### src/rtl/servo_pkg.sv
// Shared types and defaults for the servo setpoint path and the per-axis
// PWM comparators that consume cntr_val / x_val.
//   slew_toward   : one period's worth of movement of x toward a target
//   clamp_sample  : raw 10-bit sample -> pulse-width setpoint
package servo_pkg;
  localparam int CLK_DIV    = 100;   // clk per counter tick (1 us at 100 MHz)
  localparam int PERIOD_CNT = 3000;  // counter modulus (3 ms)
  localparam int MIN_PULSE  = 1000;
  localparam int MAX_IN     = 1000;
  localparam int CENTER     = 1500;
  localparam int SLEW_STEP  = 50;

  localparam int CNTR_W   = 12;
  localparam int SETPT_W  = 11;
  localparam int SAMPLE_W = 10;

  typedef logic [CNTR_W-1:0]   cntr_t;
  typedef logic [SETPT_W-1:0]  setpt_t;
  typedef logic [SAMPLE_W-1:0] sample_t;

  // Saturate at MAX_IN before the offset so the sum always fits in 11 bits.
  function automatic setpt_t clamp_sample(sample_t d);
    if (d > SAMPLE_W'(MAX_IN)) return setpt_t'(MIN_PULSE + MAX_IN);
    return setpt_t'({1'b0, d}) + setpt_t'(MIN_PULSE);
  endfunction

  // Difference taken one bit wider and signed so both directions share a compare.
  function automatic setpt_t slew_toward(setpt_t tgt, setpt_t cur);
    logic signed [CNTR_W-1:0] diff;
    diff = $signed({1'b0, tgt}) - $signed({1'b0, cur});
    if (diff > $signed(CNTR_W'(SLEW_STEP)))  return cur + setpt_t'(SLEW_STEP);
    if (diff < -$signed(CNTR_W'(SLEW_STEP))) return cur - setpt_t'(SLEW_STEP);
    return tgt;
  endfunction
endpackage

### src/rtl/servo_setpoint_if.sv
// Sample intake handshake plus the timebase/setpoint outputs.
//   master : sample source / observer (drives valid+data)
//   slave  : servo_setpoint_timebase
interface servo_setpoint_if;
  import servo_pkg::*;
  logic    sample_valid;
  sample_t sample_data;
  logic    sample_ready;
  cntr_t   cntr_val;
  setpt_t  x_val;
  logic    period_start;

  modport master (output sample_valid, sample_data,
                  input  sample_ready, cntr_val, x_val, period_start);
  modport slave  (input  sample_valid, sample_data,
                  output sample_ready, cntr_val, x_val, period_start);
endinterface

### src/rtl/servo_timebase.sv
// Shared PWM timebase: prescaler -> period counter 0..PERIOD_CNT-1.
//   clk, rst       : clock, async active-high reset
//   cntr_o         : period counter
//   period_start_o : one clk high right after the counter wraps to 0
module servo_timebase #(
  parameter int CLK_DIV    = servo_pkg::CLK_DIV,
  parameter int PERIOD_CNT = servo_pkg::PERIOD_CNT
) (
  input  logic             clk,
  input  logic             rst,
  output servo_pkg::cntr_t cntr_o,
  output logic             period_start_o
);
  import servo_pkg::*;

  localparam int PW = (CLK_DIV > 1) ? $clog2(CLK_DIV) : 1;

  logic [PW-1:0] presc_q, presc_d;
  cntr_t         cntr_q, cntr_d;
  logic          pstart_q, pstart_d;
  logic          tick;

  assign tick = (presc_q == PW'(CLK_DIV - 1));

  always_comb begin
    presc_d  = presc_q + PW'(1);
    cntr_d   = cntr_q;
    pstart_d = 1'b0;
    if (tick) begin
      presc_d = '0;
      if (cntr_q == cntr_t'(PERIOD_CNT - 1)) begin
        cntr_d   = '0;
        pstart_d = 1'b1;   // lands together with cntr==0
      end else begin
        cntr_d = cntr_q + cntr_t'(1);
      end
    end
  end

  always_ff @(posedge clk or posedge rst) begin
    if (rst) begin
      presc_q  <= '0;
      cntr_q   <= '0;
      pstart_q <= 1'b0;
    end else begin
      presc_q  <= presc_d;
      cntr_q   <= cntr_d;
      pstart_q <= pstart_d;
    end
  end

  assign cntr_o         = cntr_q;
  assign period_start_o = pstart_q;
endmodule

### src/rtl/servo_setpoint_timebase.sv
// Timebase + slew-limited pulse-width setpoint for one servo axis.
//   clk, rst : clock, async active-high reset
//   bus      : sample valid/ready intake, cntr_val, x_val, period_start
// A sample is parked in a one-deep pending slot, promoted to target on a
// period boundary, and x_val walks toward the previous target by at most
// SLEW_STEP per period, only while cntr_val==0 so the comparator never glitches.
module servo_setpoint_timebase #(
  parameter int CLK_DIV    = servo_pkg::CLK_DIV,
  parameter int PERIOD_CNT = servo_pkg::PERIOD_CNT
) (
  input  logic              clk,
  input  logic              rst,
  servo_setpoint_if.slave   bus
);
  import servo_pkg::*;

  cntr_t  cntr;
  logic   pstart;
  setpt_t pending_q, pending_d;
  logic   full_q, full_d;
  setpt_t target_q, target_d;
  setpt_t x_q, x_d;
  logic   accept;

  servo_timebase #(.CLK_DIV(CLK_DIV), .PERIOD_CNT(PERIOD_CNT)) u_tb (
    .clk            (clk),
    .rst            (rst),
    .cntr_o         (cntr),
    .period_start_o (pstart)
  );

  assign accept = bus.sample_valid && !full_q;

  always_comb begin
    pending_d = pending_q;
    full_d    = full_q;
    target_d  = target_q;
    x_d       = x_q;
    // accept needs full_q==0 and promotion needs full_q==1: never both.
    if (accept) begin
      pending_d = clamp_sample(bus.sample_data);
      full_d    = 1'b1;
    end
    if (pstart) begin
      x_d = slew_toward(target_q, x_q);   // steps toward the old target
      if (full_q) begin
        target_d = pending_q;
        full_d   = 1'b0;
      end
    end
  end

  always_ff @(posedge clk or posedge rst) begin
    if (rst) begin
      pending_q <= setpt_t'(CENTER);
      full_q    <= 1'b0;
      target_q  <= setpt_t'(CENTER);
      x_q       <= setpt_t'(CENTER);
    end else begin
      pending_q <= pending_d;
      full_q    <= full_d;
      target_q  <= target_d;
      x_q       <= x_d;
    end
  end

  assign bus.sample_ready = !full_q;
  assign bus.cntr_val     = cntr;
  assign bus.x_val        = x_q;
  assign bus.period_start = pstart;
endmodule

### src/flat_wrapper.sv
// flat-port wrapper written by rule: the top's interface ports become plain ports
module servo_setpoint_timebase_flat import servo_pkg::*;
#(
  parameter int CLK_DIV    = servo_pkg::CLK_DIV,
  parameter int PERIOD_CNT = servo_pkg::PERIOD_CNT
)
  (clk, rst, bus_sample_valid, bus_sample_data, bus_sample_ready, bus_cntr_val, bus_x_val, bus_period_start);
  servo_setpoint_if bus_i ();
  input  logic clk;
  input  logic rst;
  input wire logic [$bits(bus_i.sample_valid)-1:0] bus_sample_valid;
  input wire logic [$bits(bus_i.sample_data)-1:0] bus_sample_data;
  output wire logic [$bits(bus_i.sample_ready)-1:0] bus_sample_ready;
  output wire logic [$bits(bus_i.cntr_val)-1:0] bus_cntr_val;
  output wire logic [$bits(bus_i.x_val)-1:0] bus_x_val;
  output wire logic [$bits(bus_i.period_start)-1:0] bus_period_start;
  assign bus_i.sample_valid = bus_sample_valid;
  assign bus_i.sample_data = bus_sample_data;
  assign bus_sample_ready = bus_i.sample_ready;
  assign bus_cntr_val = bus_i.cntr_val;
  assign bus_x_val = bus_i.x_val;
  assign bus_period_start = bus_i.period_start;
  servo_setpoint_timebase #(.CLK_DIV(CLK_DIV), .PERIOD_CNT(PERIOD_CNT)) u_core (.clk(clk), .rst(rst), .bus(bus_i));
endmodule
### config.mk
export PLATFORM = asap7
export DESIGN_NAME = servo_setpoint_timebase_flat
export DESIGN_NICKNAME = d
export VERILOG_FILES = /design/src/rtl/servo_pkg.sv /design/src/rtl/servo_setpoint_if.sv /design/src/rtl/servo_timebase.sv /design/src/rtl/servo_setpoint_timebase.sv /design/src/flat_wrapper.sv
export SDC_FILE = /design/constraint.sdc
export NUM_CORES = 1
export LEC_CHECK = 0
export BUFFER_PORTS_ARGS = -buffer_cell BUFx2_ASAP7_75t_R
export CORE_ASPECT_RATIO = 0.7
export CORE_MARGIN = 1
export CORE_UTILIZATION = 36
export CORNER = TC
export CTS_BUF_LIST = BUFx8_ASAP7_75t_R
export CTS_CLUSTER_SIZE = 24
export DETAILED_ROUTE_END_ITERATION = 7
export PLACE_DENSITY = 0.54
export SYNTH_ARGS = -nofsm -noshare
export SYNTH_HDL_FRONTEND = slang
export SYNTH_SLANG_ARGS = --single-unit
### constraint.sdc
# times in ps, capacitances in fF
create_clock -name clk -period 715 [get_ports clk]
set_clock_uncertainty 20 [all_clocks]
set_input_delay 35.75 -clock clk [delete_from_list [all_inputs] [get_ports clk]]
set_output_delay 35.75 -clock clk [all_outputs]
set_load 3 [all_outputs]
## After elaboration in Yosys (flattened, before gate mapping)

Index checks and enable logic that the tools add are counted.

- Register bits: 54
- Bits of input ports: 13

- Add/subtract/negate cells: 6
- Magnitude comparators: 3
- Eq/ne operators: 2
- Multiplexer cells: 20
- Reductions and logical operators: 3

Operators by type and width:

| kind | number |
|---|---|
| $mux W11 | 6 |
| $add A12 B1 Y12 const B | 1 |
| $eq A12 B12 Y1 const B | 1 |
| $gt A12 B7 Y1 const B | 1 |
| $lt A12 B7 Y1 const B | 1 |
| $mux W1 | 12 |
| $mux W12 | 1 |
| $sub A11 B11 Y12 | 1 |
| $add A10 B10 Y11 const B | 1 |
| $add A11 B6 Y11 const B | 1 |
| $sub A11 B6 Y11 const B | 1 |
| $gt A10 B10 Y1 const B | 1 |
| $add A7 B1 Y7 const B | 1 |
| $eq A7 B7 Y1 const B | 1 |
| $mux W7 | 1 |
| $reduce_and A2 Y1 | 1 |
| $logic_and A1 B1 Y1 | 1 |
| $logic_not A1 Y1 | 1 |

## Longest topological paths before layout

Gate-level depths: netlist (run 1).

- Word-level depth: 8
- Gate-level depth with buffers: 14
- Mapped depth without buffers: 13

## Hierarchy

From an unflattened synthesis (run 1), not the netlist that was laid out.

- Cells, all modules: 431
- Area total of the unflattened synthesis: 59.691 um^2

By module, submodules not included:

| module | instances | cells an instance | area an instance (um^2) | seq. area each (um^2) |
|---|---|---|---|---|
| servo_setpoint_timebase | 1 | 325 | 44.323 | 12.889 |
| servo_timebase | 1 | 106 | 15.367 | 7.582 |

## Worst setup path after synthesis (run 1)

Ideal clock, no wire load.

- Kind: flip-flop to flip-flop
- Start point: register u_core.x_q[0], in the netlist u_core.bus.x_val[0]
- End point: register u_core.x_q[3], in the netlist u_core.bus.x_val[3]
- Library setup time: 28.4 ps
- Arrival: 438.1 ps
- Data required time: 666.6 ps
- Slack: 228.6 ps
- Cell stages (with the launch flop): 15
- Buffers on the path: 1
- Cells stage by stage: DFFASRHQNx1 > INVx1 > AND2x2 > FAx1 > OR2x2 > AO21x1 > MAJx2 > XOR2x2 > OA21x2 > AOI211x1 > AO21x1 > BUFx6f > OR3x1 > OA211x2 > AOI22x1

- Word-level cells in the longest chain between the ends: 7
- Elaborated cells on any way between the ends: 14

RTL lines:

| item | line | source |
|---|---|---|
| start, declared | servo_setpoint_timebase.sv:22 | `setpt_t x_q, x_d;` |
| start signal, assigned | servo_setpoint_timebase.sv:58 | `x_q <= setpt_t'(CENTER);` |
| $sub A11 B11 Y12 | servo_pkg.sv:30 | `diff = $signed({1'b0, tgt}) - $signed({1'b0, cur});` |
| $lt A12 B7 Y1 | servo_pkg.sv:32 | `if (diff < -$signed(CNTR_W'(SLEW_STEP))) return cur - setpt_t'(SLEW_STEP);` |
| $mux W1 (2 in series) | servo_pkg.sv:32 |  |
| $mux W1 | servo_setpoint_timebase.sv:44 | `if (pstart) begin` |
| $mux W11 | servo_pkg.sv:33 | `return tgt;` |
| $mux W11 * | servo_pkg.sv:32 |  |

Every way passes the cells marked *; elsewhere a longest branch is shown, timed or not. The select of a mux whose other input is x is not followed.
A chain may end at the register's enable or synchronous reset.

## Worst setup path after layout (run 1)

- Start point: register u_core.x_q[1], in the netlist u_core.bus.x_val[1]
- End point: register u_core.x_q[5], in the netlist u_core.bus.x_val[5]

Same word-level chain as after synthesis.

==> reports/summary.md, run 1 <==
• Maximum Capacitance Violations: 0
• count of pins over their slew limit: 0
• syn_area_per_cell: 0.138 um^2
• endpoint of the worst-slack reg-to-reg timing path: u_core.bus.x_val[5]
• Starting Density: 36.6%
• Mapped Area: 55.8 um^2
• TritonCTS clock tree: built
• post-CTS setup buffer count: 0
• gate count of the mapped netlist: 403
• worst r2r src: u_core.bus.x_val[1]
• site row count: 38
• arrival time reported for the critical path endpoint: 520 ps
• Worst Min Path Start: bus_sample_valid
• dominant combinational cell family by area after synthesis: compound AO/OA/AOI/OAI gates
• pin count of the biggest net entering global routing: 55
• ratio of cells with drive above 1 in the final layout: 36.9%
• worst reg-to-reg path cell count: 12
• Filler Cells Inserted: 803
• Total GRT Usage: 6.62%
• sort of element at the end of the critical path: flip-flop
• total clock buffers created by CTS: 5
• yosys warns: 1
• leakage power total: 57.7 nW
• setup repair after global routing missed its margin: false
• clock slew at the register clock pins of the worst setup and hold paths: 23 ps
• dpl cell area: 61.4 um^2
• count of TritonRoute iterations in the first routing pass: 4
• die outline width: 16.9 um
• layout overhead on the synthesized area: 13.0%
• Worst IR Drop VDD: 975 uV
• overflow left after global routing: 0
• number of levels the H-tree was split into: 2
• total wirelength of the detailed-routed design: 1100 um
• ports placed on the boundary: 38
• fraction of the mapped netlist area in compound gates: 24.3%
• commonest cells after routing, fill and taps aside: 54 x DFFASRHQNx1, 54 x TIEHIx1, 41 x NAND2x1, 41 x BUFx2, 37 x INVx1
• clock tree sinks: 54
• number of buffers on the longest clock path: 2
• routed vias: 3929
• sort of element at the start of the critical path: flip-flop
• Unique masters post-synth: 43
• number of antenna-violating nets in the routed design: 0
• register-to-register setup slack: 210 ps
• final hold violation count: 0
• count of instances resized after the clock tree is built: 0
• Die Y-Extent: 12.4 um
• number of remaining DRC errors: 0
• hold-critical path endpoint: u_core.pending_q[3]
• sequential cell area in the final layout: 20.5 um^2
• final net count: 503
• cell depth of the worst hold path: 3
• status: completed
• # placed instances: 554
• summed negative setup slack over all endpoints: 0 ps
• insertion delay to the later sink of the worst-skew pair: 52 ps
• critical path class: flip-flop to flip-flop
• HPWL reported at the end of detailed placement: 840 um
• last weighted congestion value of the routability-driven placer: 0.556
• fraction of the mapped netlist area in adder cells: 0.836%
• Die Area: 210 um^2
• pre-CTS worst setup slack: 215 ps
• Port Buffers: 37
• Final Setup Violations: 0
• count of inserted antenna diode cells: 0
• Crit Path Max Fanout: 9
• Final Cell Area: 63.1 um^2
• critical path required time: 731 ps
• standard cell core area: 152 um^2
• non-filler cells in the finished layout: 566
• clk root buf: BUFx8
• final critical delay including setup and external delays: 505 ps
• kind of path behind the tightest hold check: primary input to flip-flop
• Routed wire per std cell: 1.94 um
• post-synthesis xor/xnor area fraction: 9.33%
• basic-gate share of the synthesized area counting and, or, nand and nor cells: 21.8%
• global-route wire length before repair: 1800 um
• Max Clk Rate: 1980 MHz
• normalized max-slew margin: 34.2%
• cell area power density: 1920 nW/um^2
• final worst-path cycle share: 70.6%
• CTS Hold Buffers Added: 3
• synthesized flop and latch total: 54
• number of global-route vias before repair: 3563
• DR vias/cell: 6.94
• number of violations reported at the end of detailed-routing iteration 0: 135
• area used by multi-input combinational logic: 31.4 um^2
• sequential fraction of the synthesis area: 36.7%
• transition at the pin with the smallest max-transition slack: 210 ps
• worst path setup slack after routing: 210 ps
==> final cells by class <==
| cell class | count | area share, % |
|---|---|---|
| Clock buffer | 5 | 1.39 |
| Clock inverter | 3 | 0.809 |
| Inverter | 45 | 3.40 |
| Multi-Input combinational cell | 287 | 49.8 |
| Sequential cell | 54 | 32.4 |
| Tap cell | 76 | 3.51 |
| Tie cell | 54 | 3.74 |
| Timing Repair Buffer | 42 | 4.88 |
==> critical path: stages (launching register included) <==
cell         delay [ps]
DFFASRHQNx1          93
INVx3                23
FAx1                 39
OR2x2                32
AO221x1              28
AO221x1              28
AO32x1               30
XNOR2x1              26
AND4x1               38
AO21x1               47
AND3x4               44
AND2x2               23
AO21x2               16
==> report_power, final <==
part / internal [mW] / switching, mW / leakage [nW]
registers: 0.0536 / 0 / 8.32
clock network: 0.0266 / 0.0333 / 1.55
logic: 0.00233 / 0.00544 / 47.8
total: 0.0826 / 0.0388 / 57.7
==> metal layers <==
layer | vias to the layer above | track usage (%) | wire, um | share of wire [%]
M5 | 0 | 1.04 | 20 | 1.8
M3 | 179 | 11.6 | 471 | 43
M7 | - | 0 | 0 | 0
M1 | 1497 | - | - | -
M2 | 2229 | 18.2 | 539 | 49
M4 | 24 | 1.67 | 69 | 6.3
M6 | 0 | 0 | 0 | 0
==> cell usage after synthesis, drive strengths merged <==
| master | n | area share [%] |
|---|---|---|
| TIEHI | 1 | 0.078 |
| NAND2 | 41 | 6.4 |
| AOI221 | 1 | 0.37 |
| OA211 | 16 | 3.3 |
| AO211 | 3 | 1.3 |
| AOI22 | 2 | 0.52 |
| AO222 | 1 | 0.31 |
| AO32 | 1 | 0.21 |
| AND2 | 26 | 4.1 |
| MAJ | 2 | 0.47 |
| XOR2 | 7 | 2.0 |
| OA33 | 1 | 0.26 |
| DFFASRHQN | 54 | 37 |
| INV | 45 | 3.8 |
| OA22 | 1 | 0.26 |
| AND4 | 4 | 0.73 |
| AO221 | 9 | 2.4 |
| NOR2 | 9 | 1.4 |
| OR2 | 8 | 1.3 |
| BUF | 16 | 3.1 |
| AOI211 | 2 | 0.63 |
| OR5 | 1 | 0.21 |
| AND3 | 22 | 3.7 |
| AO33 | 1 | 0.26 |
| OR4 | 6 | 1.1 |
| AOI21 | 6 | 1.3 |
| OAI21 | 12 | 2.5 |
| AO22 | 4 | 0.94 |
| XNOR2 | 25 | 7.3 |
| FA | 1 | 0.37 |
| OR3 | 17 | 2.7 |
| OA21 | 34 | 6.2 |
| NAND3 | 1 | 0.29 |
| AO21 | 23 | 3.6 |
==> state kept, by name (all words and copies together), names as in the netlist <==
signal and cells:
u_core.u_tb.presc_q 7, u_core.full_q 1, u_core.bus.x_val 11, u_core.u_tb.period_start_o 1
u_core.u_tb.cntr_o 12, u_core.target_q 11, u_core.pending_q 11
==> kinds of logic after synthesis <==
| family | count (synthesis) |
|---|---|
| and+or+nand+nor | 135 |
| AOI/OAI and AO/OA | 117 |
| buffers and inverters | 61 |
| DFF | 54 |
| xor gates and xnor gates | 32 |
| adders and majority gates | 3 |
| other | 1 |
==> how the worst max path moves through the flow <==
| stage | startpoint | end | slack (ps) | depth (start not counted) |
|---|---|---|---|---|
| finish | u_core.bus.x_val[1] | u_core.bus.x_val[5] | 210 | 12 |
| floorplan | u_core.bus.x_val[0] | u_core.bus.x_val[3] | 229 | 14 |
| global placement | u_core.bus.x_val[1] | u_core.bus.x_val[5] | 221 | 12 |
| detailed placement | u_core.bus.x_val[1] | u_core.bus.x_val[5] | 215 | 12 |
| CTS | u_core.bus.x_val[1] | u_core.bus.x_val[5] | 211 | 12 |
| global route | u_core.bus.x_val[1] | u_core.bus.x_val[5] | 191 | 12 |
==> stage by stage <==
step | power, mW | hold WS [ps] | utilization [%]
after floorplan | 0.0604 | 25.2 | -
after global placement | 0.0627 | 38.4 | 40.3
after detailed placement | 0.0628 | 39.0 | 40.3
after CTS | 0.122 | 0.707 | 41.4
after global routing | 0.126 | 6.15 | 41.4
final | 0.121 | 5.38 | 41.4
No activity file was read; power rests on OpenSTA's default activity.
==> run 2: changes to the inputs <==
==> constraint.sdc (replaced) <==
# times in ps, capacitances in fF
create_clock -name clk -period 510 [get_ports clk]
set_clock_uncertainty 20 [all_clocks]
set_input_delay 25.5 -clock clk [delete_from_list [all_inputs] [get_ports clk]]
set_output_delay 25.5 -clock clk [all_outputs]
set_load 3 [all_outputs]
==> run 2 against run 1 <==
Sequential share of layout area decreased by 0.39 points. Via count increased by 0.89%. Worst hold slack got worse by 4.4 ps. Cell count increased by 1.9%. Critical path depth increased by 1. Clock power increased by 41%. Register-to-register slack got worse by 190 ps. Flip-flop and latch count unchanged. Highest routed layer unchanged. Setup slack got worse by 190 ps. Combinational power increased by 46%.
==> reports/summary.md, run 2 (synthesis results as in run 1) <==
• count of inserted antenna diode cells: 0, unchanged
• critical path class: flip-flop to flip-flop
• Worst IR Drop VDD: 1230 uV, +26%
• total power of the final layout: 0.171 mW, +41%
• final net count: 514, +2.2%
• global-route wire length before repair: 1780 um, -1.1%
• M2 wire length: 524 um, -2.8%
• Max Clk Rate: 2060 MHz, +3.9%
• part of the power in combinational logic: 6.7%, +0.3 points
• overflow left after global routing: 0, unchanged
• ports placed on the boundary: 38, unchanged
• commonest cells after routing, fill and taps aside: 54 x DFFASRHQNx1, 54 x TIEHIx1, 46 x BUFx2
• standard cell core area: 152 um^2, unchanged
• number of levels the H-tree was split into: 2, unchanged
• count of TritonRoute iterations in the first routing pass: 3, -1
• non-filler cells in the finished layout: 577, +1.9%
• sort of element at the start of the critical path: flip-flop
• Total GRT Usage: 6.61%, -0.011 points
• HPWL reported at the end of detailed placement: 864 um, +2.9%
• launching element of the worst setup path: u_core.bus.x_val[0]
• leakage power total: 59.6 nW, +3.3%
• layout overhead on the synthesized area: 14.4%
• clk root buf: BUFx8
• ratio of cells with drive above 1 in the final layout: 38.7%, +1.8 points
• transition at the pin with the smallest max-transition slack: 192 ps, -18.7 ps
• sort of element at the end of the critical path: flip-flop
• summed negative setup slack over all endpoints: 0 ps, unchanged
• clock slew at the register clock pins of the worst setup and hold paths: 21 ps, -2 ps
• number of remaining DRC errors: 0, unchanged
• net switching fraction of the power: 31.8%, -0.17 points
• final hold violation count: 0, unchanged
• cell area power density: 2680 nW/um^2, +39%
• Maximum Capacitance Violations: 0, unchanged
• end-of-flow core utilization: 41.9%, +0.50 points
• M4 WL: 85 um, +23%
• Die Area: 210 um^2, unchanged
• kind of path behind the tightest hold check: primary input to flip-flop
• normalized max-slew margin: 40.1%, +5.9 points
• setup repair after global routing missed its margin: false
• last weighted congestion value of the routability-driven placer: 0.567, +1.8%
• Crit Path Max Fanout: 8, -1
• pre-CTS worst setup slack: 19.8 ps, -195 ps
• final worst-path cycle share: 95.2%, +25 points
• insertion delay to the later sink of the worst-skew pair: 52 ps, about the same
• Clk pwr share: 49.5%, about the same
• die outline width: 16.9 um, unchanged
• Min Hold Slack: 0.994 ps, -4.39 ps
• register-to-register setup slack: 24 ps, -186 ps
• clock tree sinks: 54, unchanged
• Starting Density: 36.6%, unchanged
• number of global-route vias before repair: 3546, -0.48%
• worst path setup slack after routing: 24.3 ps, -186 ps
• worst r2r src: u_core.bus.x_val[0]
• highest metal layer with signal wires: M5
• critical path required time: 521 ps, -210 ps
• Final Setup Violations: 0, unchanged
• count of pins over their slew limit: 0, unchanged
• total internal power: 0.117 mW, +42%
• number of buffers on the longest clock path: 2, unchanged
• TritonCTS clock tree: built
• Port Buffers: 37, unchanged
• routed vias: 3964, +0.89%
• power spent charging and discharging nets: 0.0544 mW, +40%
• site row count: 38, unchanged
• Worst Min Path Start: bus_sample_data[8]
• Final Cell Area: 63.8 um^2, +1.2%
• endpoint of the worst-slack reg-to-reg timing path: u_core.bus.x_val[3]
• Largest register FFs: 12, unchanged
• number of violations reported at the end of detailed-routing iteration 0: 112, -17%
• total clock buffers created by CTS: 5, unchanged
• status: completed
• final critical delay including setup and external delays: 486 ps, -18.9 ps
• dpl cell area: 61.9 um^2, +0.85%
• Filler Cells Inserted: 814, +1.4%
• arrival time reported for the critical path endpoint: 497 ps, -24 ps
• # placed instances: 560, +1.1%
• DR vias/cell: 6.87, -1.0%
• Routed wire per std cell: 1.89 um, -2.6%
• pin count of the biggest net entering global routing: 38, -31%
• Die Y-Extent: 12.4 um, unchanged
• worst reg-to-reg path cell count: 13, +1
• post-CTS setup buffer count: 0, unchanged
• number of antenna-violating nets in the routed design: 0, unchanged
• total wirelength of the detailed-routed design: 1090 um, -0.73%
• part of the power in registers: 43.9%, -0.3 points
• crit path to: u_core.bus.x_val[3]
• M3 Wirelength: 461 um, -2.1%
==> run 2: cell types whose count changed in the layout (fill, tap and decap cells not counted) <==
cell,previous run,this run
AO21x1,22,20
AO21x2,1,3
BUFx2,41,46
BUFx3,1,7
CKINVDCx6p67,1,0
INVx3,5,4
INVx4,1,0
INVx5,0,2
INVx8,0,1
==> run 2: worst min-delay path by stage <==
stage	slack, ps	to	cells after the start
finish	1	u_core.pending_q[8]	4
detailed placement	39	u_core.pending_q[5]	1
CTS	0.1	u_core.pending_q[8]	4
global route	0.2	u_core.pending_q[10]	3
floorplan	15	u_core.pending_q[3]	2
global placement	38	u_core.pending_q[5]	1
==> run 2: critical path, stage by stage (launching register included) <==
cell	delay, ps
DFFASRHQNx1	66
INVx1	23
AND2x2	27
FAx1	26
OR2x2	34
AO221x1	31
AO221x1	32
AND2x2	21
XOR2x2	34
AOI211x1	18
AO21x2	48
OR3x1	32
OA211x2	36
AOI22x1	15
==> run 2: final cells by class <==
class	count	area [um^2]	share of cell area, %
clock inverters	3	0.350	0.548
well taps	76	2.22	3.47
tie cells	54	2.36	3.70
clock buffers	5	0.875	1.37
multi-input cells	287	31.5	49.3
inverters	45	2.14	3.36
flip-flops and latches	54	20.5	32.1
repair buffers	53	3.97	6.21
==> run 2: routing by layer <==
| metal | global-route usage (%) | up-vias |
|---|---|---|
| M7 | 0 | - |
| M5 | 1.22 | 0 |
| M6 | 0 | 0 |
| M4 | 1.65 | 25 |
| M1 | - | 1517 |
| M3 | 11.3 | 196 |
| M2 | 18.4 | 2226 |
==> run 2: power by group through the flow <==
stage | clock (mW) | combinational, mW | sequential (mW)
2_1_floorplan | 0 | 0.00706 | 0.0776
3_3_place_gp | 0 | 0.0103 | 0.0776
3_5_place_dp | 0 | 0.0104 | 0.0776
4_1_cts | 0.0866 | 0.0114 | 0.0752
5_1_grt | 0.0902 | 0.0124 | 0.0751
6_report | 0.0847 | 0.0114 | 0.0752
==> run 2: what timing repair did <==
item	in CTS	in global routing
gates resized for setup	0	2
endpoints found under the hold margin	24	0
endpoints found under the setup margin	0	1
hold buffers	9	0
==> run 3: changes to the inputs <==
--- a/config.mk
+++ b/config.mk
@@ -14,6 +14,7 @@
 export CTS_CLUSTER_SIZE = 24
 export DETAILED_ROUTE_END_ITERATION = 7
 export PLACE_DENSITY = 0.54
+export RECOVER_POWER = 100
 export SYNTH_ARGS = -nofsm -noshare
 export SYNTH_HDL_FRONTEND = slang
 export SYNTH_SLANG_ARGS = --single-unit
==> run 3 against run 2 <==
Clock-buffer cell count did not move. Combinational power barely moved. Routed wire length barely moved. Cell count did not move. Critical endpoint unchanged. Setup slack got worse by 0.082 ps. Sequential power barely moved. Power barely moved. Core utilization fell by 0.12 points. First-iteration DRC count fell by 2.7%. The flow now finishes with violations (slew limit).
==> reports/summary.md, run 3 (synthesis results as in run 1) <==
• status: finished with violations
• violations in the final reports: slew limit
• critical path required time: 521 ps, about the same
• number of buffers on the longest clock path: 2, unchanged
• last weighted congestion value of the routability-driven placer: 0.567, unchanged
• Crit Path Max Fanout: 8, unchanged
• Die Y-Extent: 12.4 um, unchanged
• ports placed on the boundary: 38, unchanged
• die outline width: 16.9 um, unchanged
• part of the power in combinational logic: 6.6%, about the same
• net switching fraction of the power: 31.7%, about the same
• worst path buffer plus inverter count: 1, unchanged
• clock tree sinks: 54, unchanged
• TritonCTS clock tree: built
• largest stage delay on the critical path: 66 ps, about the same
• clock slew at the register clock pins of the worst setup and hold paths: 21 ps, about the same
• Worst IR Drop VDD: 1230 uV, about the same
• sort of element at the end of the critical path: flip-flop
• count of inserted antenna diode cells: 0, unchanged
• Final Setup Violations: 0, unchanged
• Clk pwr share: 49.5%, about the same
• number of remaining DRC errors: 0, unchanged
• final net count: 514, unchanged
• insertion delay to the later sink of the worst-skew pair: 52 ps, about the same
• transition at the pin with the smallest max-transition slack: 362 ps, +170 ps
• family with the most delay on the worst path: compound AO/OA/AOI/OAI gates
• normalized max-slew margin: -13.0%, -53 points
• number of levels the H-tree was split into: 2, unchanged
• Total GRT Usage: 6.61%, unchanged
• CP Cell Sequence: INVx1 -> AND2x2 -> FAx1 -> OR2x2 -> AO221x1 -> AO221x1 -> AND2x2 -> XOR2x2 -> AOI211x1 -> AO21x2 -> OR3x1 -> OA211x2 -> AOI22x1
• Port Buffers: 37, unchanged
• total clock buffers created by CTS: 5, unchanged
• launching element of the worst setup path: u_core.bus.x_val[0]
• arrival time reported for the critical path endpoint: 497 ps, about the same
• layout overhead on the synthesized area: 14.1%
• endpoint of the worst-slack reg-to-reg timing path: u_core.bus.x_val[3]
• Max Clk Rate: 2060 MHz, about the same
• commonest cells after routing, fill and taps aside: 54 x DFFASRHQNx1, 54 x TIEHIx1, 48 x BUFx2
• final hold violation count: 0, unchanged
• total internal power: 0.117 mW, about the same
• worst reg-to-reg path cell count: 13, unchanged
• Starting Density: 36.6%, unchanged
• critical path class: flip-flop to flip-flop
• Worst Min Path Start: bus_sample_data[8]
• site row count: 38, unchanged
• HPWL reported at the end of detailed placement: 864 um, unchanged
• number of antenna-violating nets in the routed design: 0, unchanged
• pre-CTS worst setup slack: 19.8 ps, unchanged
• summed negative setup slack over all endpoints: 0 ps, unchanged
• power spent charging and discharging nets: 0.0544 mW, about the same
• pin count of the biggest net entering global routing: 38, unchanged
• count of pins over their slew limit: 38, +38
• ratio of cells with drive above 1 in the final layout: 37.3%, -1.4 points
• cell area power density: 2690 nW/um^2, +0.25%
• total wirelength of the detailed-routed design: 1090 um, about the same
• Routed wire per std cell: 1.89 um, about the same
• worst path setup slack after routing: 24.2 ps, -0.0823 ps
• number of violations reported at the end of detailed-routing iteration 0: 109, -2.7%
• clk root buf: BUFx8
• part of the power in registers: 43.9%, about the same
• register-to-register setup slack: 24 ps, about the same
• count of TritonRoute iterations in the first routing pass: 3, unchanged
• Largest register FFs: 12, unchanged
• routed vias: 3947, -0.43%
• crit path to: u_core.bus.x_val[3]
• Die Area: 210 um^2, unchanged
• setup repair after global routing missed its margin: false
• overflow left after global routing: 0, unchanged
• Maximum Capacitance Violations: 0, unchanged
• final worst-path cycle share: 95.3%, about the same
• worst r2r src: u_core.bus.x_val[0]
• number of global-route vias before repair: 3546, unchanged
• number of logic stages on the critical path including buffering: 13, unchanged
• DR vias/cell: 6.84, -0.43%
• standard cell core area: 152 um^2, unchanged
• kind of path behind the tightest hold check: primary input to flip-flop
• final critical delay including setup and external delays: 486 ps, +0.0823 ps
• sort of element at the start of the critical path: flip-flop
• leakage power total: 58.9 nW, -1.0%
• global-route wire length before repair: 1780 um, unchanged
• slowest library cell on the worst path: DFFASRHQNx1
## run 3: cell count changes in the layout (fill, tap and decap cells not counted)
cell and change:
INVx3 -4, BUFx3 -2, BUFx2 +2, INVx2 -3, INVx1 +7
## run 3: power by group through the flow
| stage | Clock (mW) | Combinational (mW) | Sequential (mW) |
|---|---|---|---|
| finish | 0.0847 | 0.0113 | 0.0752 |
| global route | 0.0902 | 0.0123 | 0.0751 |
| CTS | 0.0866 | 0.0114 | 0.0752 |
| detailed placement | 0 | 0.0104 | 0.0776 |
| global placement | 0 | 0.0103 | 0.0776 |
| floorplan | 0 | 0.00706 | 0.0776 |
## run 3: layout make-up
cell class	count	area, um^2
tap	76	2.22
fill	821	88.7
timing repair buffer	53	3.94
tie	54	2.36
clock buffer	5	0.875
sequential	54	20.5
inverter	45	1.98
multi-input combinational	287	31.5
clock inverter	3	0.350
## run 3: how the worst min path moves through the flow
stage	endpoint	slack [ps]	depth (start not counted)
2_1_floorplan	u_core.pending_q[3]	15	2
3_3_place_gp	u_core.pending_q[5]	38	1
3_5_place_dp	u_core.pending_q[5]	39	1
4_1_cts	u_core.pending_q[8]	0.1	4
5_1_grt	u_core.pending_q[10]	0.2	3
6_report	u_core.pending_q[8]	1	4
## run 3: routing by layer
metal  part of all wire [%]  wire (um)  vias up  global-route usage, %
M1                        -          -     1517                      -
M6                        0          0        0                      0
M4                      7.8         85       25                   1.65
M3                       42        461      193                   11.3
M2                       48        524     2212                   18.4
M5                      1.8         20        0                   1.22
M7                        0          0        -                      0
## run 3: tightest hold or removal path: cells and delay by family
family,cells,cell delay (ps)
buffers and inverters,1,17
AND/OR/NAND/NOR,2,36
AO/OA/AOI/OAI,1,9
## run 3: per-stage QoR
stage	hold WS [ps]	util, %	total power [mW]	area (um^2)	instances
floorplan	15.0	-	0.0847	58.1	456
global placement	38.4	40.7	0.0879	61.9	560
detailed placement	38.9	40.7	0.0880	61.9	560
CTS	0.127	41.9	0.173	63.8	577
global route	0.221	41.8	0.178	63.7	577
finish	0.994	41.8	0.171	63.7	577
## run 3: what timing repair did
item | 4_1_cts | 5_1_grt
hold endpoints to repair | 24 | 0
setup buffers | 0 | 0
hold buffers | 9 | 0
resized for setup | 0 | 2
setup endpoints to repair | 0 | 1
